### config.mk
export PLATFORM = ihp-sg13g2
export DESIGN_NAME = jtcop_obj_scan
export DESIGN_NICKNAME = d
export VERILOG_FILES = /design/src/rtl/jtcop_obj_scan.sv
export SDC_FILE = /design/constraint.sdc
export NUM_CORES = 1
export LEC_CHECK = 0
export ABC_AREA = 0
export BUFFER_PORTS_ARGS = -buffer_cell sg13g2_buf_4
export CORE_MARGIN = 20
export CORE_UTILIZATION = 30
export CTS_BUF_LIST = sg13g2_buf_16
export DETAILED_ROUTE_END_ITERATION = 7
export PLACE_DENSITY = 0.58
export SYNTH_ARGS = -nofsm -noshare
export SYNTH_HDL_FRONTEND = slang
export SYNTH_SLANG_ARGS = --single-unit
### constraint.sdc
create_clock -name clk -period 5.25 [get_ports clk]
set_input_delay 1.05 -clock clk [delete_from_list [all_inputs] [get_ports clk]]
set_output_delay 1.05 -clock clk [all_outputs]
set_load 0.1 [all_outputs]
### src/rtl/jtcop_obj_scan.sv
// Per-line object scheduler: walks the 256-entry object table on every line start and issues
// one draw command per vertically visible object. Optional per-line draw cap: JTCOP_OBJ_LIMIT_EN.
module jtcop_obj_scan #(
  parameter int         MAXOBJ  = 32,
  parameter logic [8:0] HOFFSET = 9'd0
) (
  input  logic        clk,
  input  logic        rst_n,
  input  logic        LHBL,
  input  logic [8:0]  vrender,
  input  logic        flip,
  output logic [9:0]  tbl_addr,
  input  logic [15:0] tbl_dout,
  output logic        draw,
  input  logic        draw_busy,
  output logic [11:0] tile_id,
  output logic [3:0]  veff,
  output logic        hflip,
  output logic [3:0]  pal,
  output logic [8:0]  hpos,
  output logic        scan_done
);

  typedef enum logic [2:0] {
    IDLE,
    RD0,
    RD1,
    RD2,
    CHECK,
    ISSUE,
    WAIT,
    DONE
  } state_t;

  state_t      st, st_nxt;
  logic [7:0]  obj, obj_nxt;
  logic [9:0]  addr_nxt;
  logic        lhbl_l;
  logic        line_start;
  logic        issue;
  logic        limit_hit;

  // decoded fields of the entry being processed
  logic        e_en, e_fy, e_fx;
  logic [1:0]  e_h;
  logic [8:0]  e_y;
  logic [11:0] e_code;
  logic [3:0]  e_pal;
  logic [8:0]  e_x;

  logic [8:0]  ydiff;
  logic [9:0]  span;
  logic        visible;
  logic [2:0]  row_mask, row_raw, row;
  logic        vflip;
  logic [3:0]  veff_c;
  logic [11:0] tile_c;
  logic [8:0]  hx, hpos_c;

  assign line_start = lhbl_l & ~LHBL;

  // vertical coverage and row selection within the object
  always_comb begin
    ydiff   = vrender - e_y;
    span    = 10'd16 << e_h;
    visible = e_en && ({1'b0, ydiff} < span);
    case (e_h)
      2'd0:    row_mask = 3'd0;
      2'd1:    row_mask = 3'd1;
      2'd2:    row_mask = 3'd3;
      default: row_mask = 3'd7;
    endcase
    row_raw = ydiff[6:4] & row_mask;
    vflip   = e_fy ^ flip;
    row     = vflip ? (row_mask - row_raw) : row_raw;
    veff_c  = vflip ? ~ydiff[3:0] : ydiff[3:0];
    tile_c  = e_code + {9'd0, row};
    hx      = flip ? (9'd496 - e_x) : e_x;
    hpos_c  = hx + HOFFSET;
  end

`ifdef JTCOP_OBJ_LIMIT_EN
  logic [8:0] draw_cnt;

  always_ff @(posedge clk or negedge rst_n) begin
    if (!rst_n) begin
      draw_cnt <= 9'd0;
    end else if (line_start) begin
      draw_cnt <= 9'd0;
    end else if (issue) begin
      draw_cnt <= draw_cnt + 9'd1;
    end
  end

  assign limit_hit = int'(draw_cnt) >= MAXOBJ;
`else
  assign limit_hit = 1'b0;
`endif

  always_comb begin
    st_nxt  = st;
    obj_nxt = obj;
    issue   = 1'b0;
    case (st)
      IDLE:  st_nxt = IDLE;
      RD0:   st_nxt = RD1;
      RD1:   st_nxt = RD2;
      RD2:   st_nxt = CHECK;
      CHECK: st_nxt = visible ? ISSUE : WAIT;
      ISSUE: begin
        if (!draw_busy) begin
          issue  = 1'b1;
          st_nxt = WAIT;
        end
      end
      WAIT: begin
        if (obj == 8'hff || limit_hit) begin
          st_nxt = DONE;
        end else begin
          obj_nxt = obj + 8'd1;
          st_nxt  = RD0;
        end
      end
      DONE:    st_nxt = IDLE;
      default: st_nxt = IDLE;
    endcase
    // a new line aborts whatever is in flight
    if (line_start) begin
      st_nxt  = RD0;
      obj_nxt = 8'd0;
      issue   = 1'b0;
    end
    case (st_nxt)
      RD0:     addr_nxt = {obj_nxt, 2'd0};
      RD1:     addr_nxt = {obj_nxt, 2'd1};
      RD2:     addr_nxt = {obj_nxt, 2'd2};
      default: addr_nxt = tbl_addr;
    endcase
  end

  always_ff @(posedge clk or negedge rst_n) begin
    if (!rst_n) begin
      st        <= IDLE;
      obj       <= 8'd0;
      lhbl_l    <= 1'b0;
      tbl_addr  <= 10'd0;
      draw      <= 1'b0;
      tile_id   <= 12'd0;
      veff      <= 4'd0;
      hflip     <= 1'b0;
      pal       <= 4'd0;
      hpos      <= 9'd0;
      scan_done <= 1'b1;
      e_en      <= 1'b0;
      e_fy      <= 1'b0;
      e_fx      <= 1'b0;
      e_h       <= 2'd0;
      e_y       <= 9'd0;
      e_code    <= 12'd0;
      e_pal     <= 4'd0;
      e_x       <= 9'd0;
    end else begin
      st       <= st_nxt;
      obj      <= obj_nxt;
      lhbl_l   <= LHBL;
      tbl_addr <= addr_nxt;
      draw     <= issue;
      // RAM data trails its address by one clock
      case (st)
        RD1: begin
          e_en <= tbl_dout[15];
          e_fy <= tbl_dout[14];
          e_fx <= tbl_dout[13];
          e_h  <= tbl_dout[12:11];
          e_y  <= tbl_dout[8:0];
        end
        RD2:   e_code <= tbl_dout[11:0];
        CHECK: begin
          e_pal <= tbl_dout[15:12];
          e_x   <= tbl_dout[8:0];
        end
        default: ;
      endcase
      if (issue) begin
        tile_id <= tile_c;
        veff    <= veff_c;
        hflip   <= e_fx ^ flip;
        pal     <= e_pal;
        hpos    <= hpos_c;
      end
      if (line_start) begin
        scan_done <= 1'b0;
      end else if (st_nxt == DONE) begin
        scan_done <= 1'b1;
      end
    end
  end

endmodule

==> run summary, run 1 <==
Outcome: complete, but fails checks
Violated checks: max-fanout violations
Buffer count from post-CTS setup fixing: 0
Hold EP: hpos[2]
Flop2flop setup slack: 3.02 ns
Netlist cell types: 37
Internal power: 2.32 mW
Reg clk slew, reported paths: 0.02 ns
Clock tree root buffer cell: buf_16
Max-fanout violation count: 1
CP Capture Type: register
Fin area: 0.0105 mm²
Hold_buf cts: 0
Clock sinks: 93
Combinational fraction of design power: 37.5%
Share of power burned in registers: 43.1%
Mean area per synthesized cell: 18.6 µm²
Full die area: 0.0441 mm²
Fmax: 0.336 GHz
Synth Cell Area: 0.00868 mm²
Worst Setup Start Kind: input pin
Slew HR: 79.2%
Worst Tran Pin Value: 0.522 ns
Synth top area cells: dfrbpq_1 53%, mux2_1 9.6%, xnor2_1 5.7%, o21ai_1 5.2%, nand2_1 4.5%
Fin cells: 569
Antenna violations before repair: 0
Drt pass-1 iters: 4
Hold Path Cell Cnt: 2
Pwr/cell area: 334 mW/mm²
DR WL/cell: 28.8 µm
Num CTS Buffers: 17
Number of fill cells: 1,746
Placed cell areas: 0.00970 mm²
CP startpoint: flip
Commonest cells after routing, fill and taps aside: 93 x dfrbpq_1, 71 x buf_4, 54 x nand2_1
Post-layout min period: 2.97 ns
Overall Global Routing Usage: 5.08%
Sw Ratio: 33.6%
Ys Warns: 1
Number of synthesized register bits: 93
Clock latency on the worst-skew pair: 0.22 ns
Vias in the first global route: 3,820
CP max FO: 8
Fin Setup TNS: 0 ns
N_diodes: 0
# rows: 44
Setup WS pre-CTS: 2.10 ns
Most common cell after layout, fill and taps aside: dfrbpq_1
Critical path type: in2reg
Reg-to-reg endpoint: tile_id[10]
Leakage Power: 1180 nW
DRT iter0 DRCs: 150
Cells after Synth: 467
Max clock buf depth: 2
Cell breakdown of the critical path: buf_4 -> xnor2_1 -> xor2_1 -> or2_1 -> a21oi_2 -> nor3_1 -> o21ai_1 -> a21oi_2 -> buf_1 -> nor4_1 -> xnor2_1 -> o21ai_1
Remaining antenna violation count after routing: 0
Port Buffers: 71
Post-synth top area share: 52.5%
Fin crit share: 56.6%
Pin count of the biggest net entering global routing: 17
Post-synth top area cell: dfrbpq_1
Hold_ws: 0.284 ns
Initial Util: 30.8%
Worst reg-to-reg path cell count: 11
Final hold viol count: 0
Core footprint: 0.0282 mm²
Max cap viols: 0
Worst EP arrival: 3.06 ns
Register area share after synthesis: 52.5%
Final worst slack: 2.28 ns
NetSw: 1.17 mW
Congestion Overflow GR: 0
I/O pins: 72
Net Count, Synth: 497
Critical path's largest stage delay: 0.40 ns
Area growth syn-to-layout: 20.8%
Clock power frac: 19.4%
RSZ-0062 raised after global routing: false
Die H: 210 µm
HPWL after DPL: 13.1 mm
Post-cts sizing count: 0
Worst Hold Class: reg2reg
Hold path start: hpos[2]
Peak supply drop: 3.50 mV
Die width: 210 µm
First-pass GRT wire length: 25.7 mm
Slowest CP cell: xnor2_1
Share of layout cells above drive strength 1: 18.8%
Final nets: 598
Number of H-tree levels: 4
CTS tree: done
GPL Wtd Cong: 0.542
Total Routed Length: 16.4 mm
Placed cells: 549
Tap cells: 0
Via density: 6.21
Slew Limit Fails: 0
Reg2reg start: e_fy
Setup violators final: 0
Vias: 3,536
Clock Skew: 0.00890 ns
DRC: 0
WP data required: 5.34 ns
critical path, delay by kind of cell:
family	cells	cell delay, ns
buffers and inverters	2	0.26
and+or+nand+nor	3	0.44
AOI/OAI and AO/OA	4	0.48
xor gates and xnor gates	3	0.80
registers in the layout, indices dropped and copies added, names as in the netlist:
name / flops
tbl_addr: 10
e_fy: 1
e_code: 12
e_y: 9
obj: 8
pal: 4
veff: 4
hpos: 9
scan_done: 1
e_fx: 1
hflip: 1
st: 3
e_en: 1
e_pal: 4
lhbl_l: 1
tile_id: 12
e_h: 2
e_x: 9
draw: 1
synth_stat cells:
master,number
inv_1,18
buf_2,2
or2_1,1
mux2_1,46
mux2_2,2
nor2b_1,7
and2_1,8
or4_2,1
and3_1,3
buf_1,14
nand3_1,8
xnor2_1,34
a221oi_1,7
xor2_1,10
nand2b_2,3
nor4_2,2
nand2b_1,9
a21oi_2,4
a21o_1,5
dfrbpq_1,93
o21ai_1,50
inv_2,2
nor3_1,10
nand4_1,3
nor3_2,1
nor2_2,1
nand3b_1,6
nand2_1,54
or4_1,2
a21oi_1,19
nor4_1,6
a22oi_1,3
buf_8,3
nor2_1,22
nand2_2,1
buf_4,5
nor2b_2,2
layout make-up:
cell class / instances / area [µm²] / share of cell area (%)
clock inverters: 3 / 16.3 / 0.156
repair buffers: 106 / 1280 / 12.3
flip-flops and latches: 93 / 4560 / 43.5
inverters: 20 / 112 / 1.07
multi-input cells: 330 / 3740 / 35.7
clock buffers: 17 / 771 / 7.35
power groups by stage:
stage,sequential (mW),combinational [mW],clock [mW]
after floorplan,1.85,0.654,0
after global placement,1.51,1.31,0
after detailed placement,1.52,1.32,0
after CTS,1.51,1.32,0.691
after global routing,1.54,1.41,0.716
final,1.51,1.31,0.679
worst max-delay path by stage:
stage          slack [ns]  depth (start not counted)          end
6_report             2.28                         12  tile_id[10]
3_3_place_gp         2.19                         12  tile_id[11]
5_1_grt              2.13                         12  tile_id[10]
2_1_floorplan        2.70                         12  tile_id[11]
4_1_cts              2.29                         12  tile_id[10]
3_5_place_dp         2.10                         12  tile_id[11]
cells by family after synthesis:
group | Yosys count | synth area share [%]
AO/OA/AOI/OAI | 88 | 10.2
XOR/XNOR | 44 | 7.36
buffers and inverters | 44 | 4.33
flip-flops | 93 | 52.5
multiplexers | 48 | 10.1
AND/OR/NAND/NOR | 150 | 15.6
per-stage QoR:
stage / utilization (%) / power, mW
after floorplan: - / 2.50
after global placement: 34.4 / 2.82
after detailed placement: 34.4 / 2.83
after CTS: 37.2 / 3.53
after global routing: 37.2 / 3.66
final: 37.2 / 3.50
layer usage:
| layer | vias to the layer above | global-route usage (%) | wire length [µm] |
|---|---|---|---|
| Metal5 | - | 0 | 0 |
| Metal4 | 0 | 0 | 87 |
| Metal3 | 35 | 8.75 | 7760 |
| Metal2 | 1619 | 11.9 | 8550 |
| Metal1 | 1882 | - | - |
Note: power is estimated with default switching activity, not from simulation.
==> run 2, diff against run 1 <==
Clock period 5.25 ns to 3.1 ns, I/O delays scaled along.
==> run summary, run 2 (synthesized netlist as in run 1, its figures left out) <==
Slew Limit Fails: 0 (unchanged)
DRC: 0 (unchanged)
Slowest CP cell: xnor2_1 (unchanged)
Clock latency on the worst-skew pair: 0.22 ns (about the same)
Placed cell areas: 0.00971 mm² (was 0.00970 mm²)
Placed cells: 550 (was 549)
Num CTS Buffers: 17 (unchanged)
Remaining antenna violation count after routing: 0 (unchanged)
Final core occ: 37.2% (about the same)
Most common cell after layout, fill and taps aside: dfrbpq_1 (unchanged)
Setup WS pre-CTS: 0.611 ns (was 2.10 ns)
Max cap viols: 0 (unchanged)
Congestion Overflow GR: 0 (unchanged)
Number of H-tree levels: 4 (unchanged)
Hold_buf cts: 0 (unchanged)
Max clock buf depth: 2 (unchanged)
CTS tree: done (unchanged)
DR WL/cell: 29.1 µm (was 28.8 µm)
Drt pass-1 iters: 4 (unchanged)
Core footprint: 0.0282 mm² (unchanged)
Metal4 WL: 245 µm (was 87 µm)
Vias: 3,584 (was 3,536)
Fmax: 0.439 GHz
Peak supply drop: 6.96 mV (was 3.50 mV)
Full die area: 0.0441 mm² (unchanged)
Max-fanout violation count: 1 (unchanged)
Fin Setup TNS: 0 ns (unchanged)
Antenna violations before repair: 0 (unchanged)
Fin crit share: 73.4%
Die width: 210 µm (unchanged)
Initial Util: 30.8% (unchanged)
Clock sinks: 93 (unchanged)
Total power: 5.93 mW (was 3.50 mW)
Worst Setup Start Kind: input pin (unchanged)
Worst Tran Pin Value: 0.459 ns (was 0.522 ns)
Critical path's largest stage delay: 0.25 ns (was 0.40 ns)
RSZ-0062 raised after global routing: false (unchanged)
CP max FO: 8 (unchanged)
Outcome: complete, but fails checks (unchanged)
Worst EP arrival: 2.37 ns (was 3.06 ns)
Port Buffers: 71 (unchanged)
WP data required: 3.20 ns (was 5.34 ns)
Critical path type: in2reg (unchanged)
Reg clk slew, reported paths: 0.02 ns (about the same)
Hold_ws: 0.283 ns (was 0.284 ns)
CP Capture Type: register (unchanged)
GPL Wtd Cong: 0.545 (was 0.542)
Vias in the first global route: 3,713 (was 3,820)
# rows: 44 (unchanged)
Tap cells: 0 (unchanged)
Number of fill cells: 1,752 (was 1,746)
DRT iter0 DRCs: 146 (was 150)
Final nets: 599 (was 598)
Final hold viol count: 0 (unchanged)
I/O pins: 72 (unchanged)
Metal2 Routed Length: 8.61 mm (was 8.55 mm)
N_diodes: 0 (unchanged)
Post-layout min period: 2.28 ns
Die H: 210 µm (unchanged)
Total Routed Length: 16.6 mm (was 16.4 mm)
Clock Skew: 0.0153 ns (was 0.00890 ns)
Leakage Power: 1180 nW (about the same)
Cell breakdown of the critical path: buf_4 -> xnor2_1 -> xor2_1 -> or2_1 -> a21oi_2 -> nor3_1 -> o21ai_1 -> nor2_2 -> buf_1 -> nor4_1 -> xnor2_1 -> o21ai_1 (was buf_4 -> xnor2_1 -> xor2_1 -> or2_1 -> a21oi_2 -> nor3_1 -> o21ai_1 -> a21oi_2 -> buf_1 -> nor4_1 -> xnor2_1 -> o21ai_1)
Buffer count from post-CTS setup fixing: 0 (unchanged)
HPWL after DPL: 13.5 mm (was 13.1 mm)
Slew HR: 81.7% (was 79.2%)
Pwr/cell area: 565 mW/mm² (was 334 mW/mm²)
Pin count of the biggest net entering global routing: 17 (unchanged)
Commonest cells after routing, fill and taps aside: 93 x dfrbpq_1, 71 x buf_4, 54 x nand2_1 (unchanged)
Overall Global Routing Usage: 5.07% (was 5.08%)
Largest regs: e_code x12, tile_id x12, tbl_addr x10 (unchanged)
Fin area: 0.0105 mm² (about the same)
Worst Hold Class: reg2reg (unchanged)
Post-cts sizing count: 0 (unchanged)
Violated checks: max-fanout violations (unchanged)
Via density: 6.29 (was 6.21)
First-pass GRT wire length: 25.5 mm (was 25.7 mm)
Share of layout cells above drive strength 1: 18.8% (about the same)
Clock tree root buffer cell: buf_16 (unchanged)
Area growth syn-to-layout: 20.9% (was 20.8%)
Metal3 WL: 7.74 mm (was 7.76 mm)
Setup violators final: 0 (unchanged)
Fin cells: 570 (was 569)
Final worst slack: 0.824 ns (was 2.28 ns)
-- run 2: changes by cell type in the layout (fill, tap and decap cells not counted) --
| cell | before | now |
|---|---|---|
| buf_1 | 35 | 36 |
-- run 2: power by group --
part / switching (mW) / total [mW] / internal [mW]
combinational: 1.38 / 2.23 / 0.850
clock: 0.353 / 1.15 / 0.793
sequential: 0.262 / 2.55 / 2.29
total: 1.99 / 5.93 / 3.93
-- run 2: worst max-delay path, delay by kind of cell --
family | cells | cell delay [ns]
AND/OR/NAND/NOR | 4 | 0.53
buffers and inverters | 2 | 0.25
AO/OA/AOI/OAI | 3 | 0.37
XOR/XNOR | 3 | 0.59
-- run 2: worst paths after layout --
kind / start / to / slack, ns / cells after the start
setup / recovery: flip / tile_id[9] / 0.82 / 12
hold / removal: tile_id[5] / tile_id[5] / 0.28 / 2
setup reg to reg: e_y[0] / tile_id[9] / 1.09 / 11
hold reg to reg: tile_id[5] / tile_id[5] / 0.28 / 2
max in group asynchronous: rst_n / e_code[11] / 1.73 / 4
min in group asynchronous: rst_n / e_en / 0.62 / 1
-- run 2: per-layer routing --
layer,vias up,global-route usage [%],part of all wire (%)
Metal5,-,0,0.060
Metal4,2,0.0100,1.5
Metal3,62,8.52,47
Metal2,1639,12.1,52
Metal1,1881,-,-
-- run 2: final cells by class --
type | count | area (µm²) | share of cell area [%]
Clock buffer | 17 | 771 | 7.35
Multi-Input combinational cell | 330 | 3740 | 35.7
Timing Repair Buffer | 107 | 1290 | 12.3
Clock inverter | 3 | 16.3 | 0.156
Sequential cell | 93 | 4560 | 43.4
Inverter | 20 | 112 | 1.07
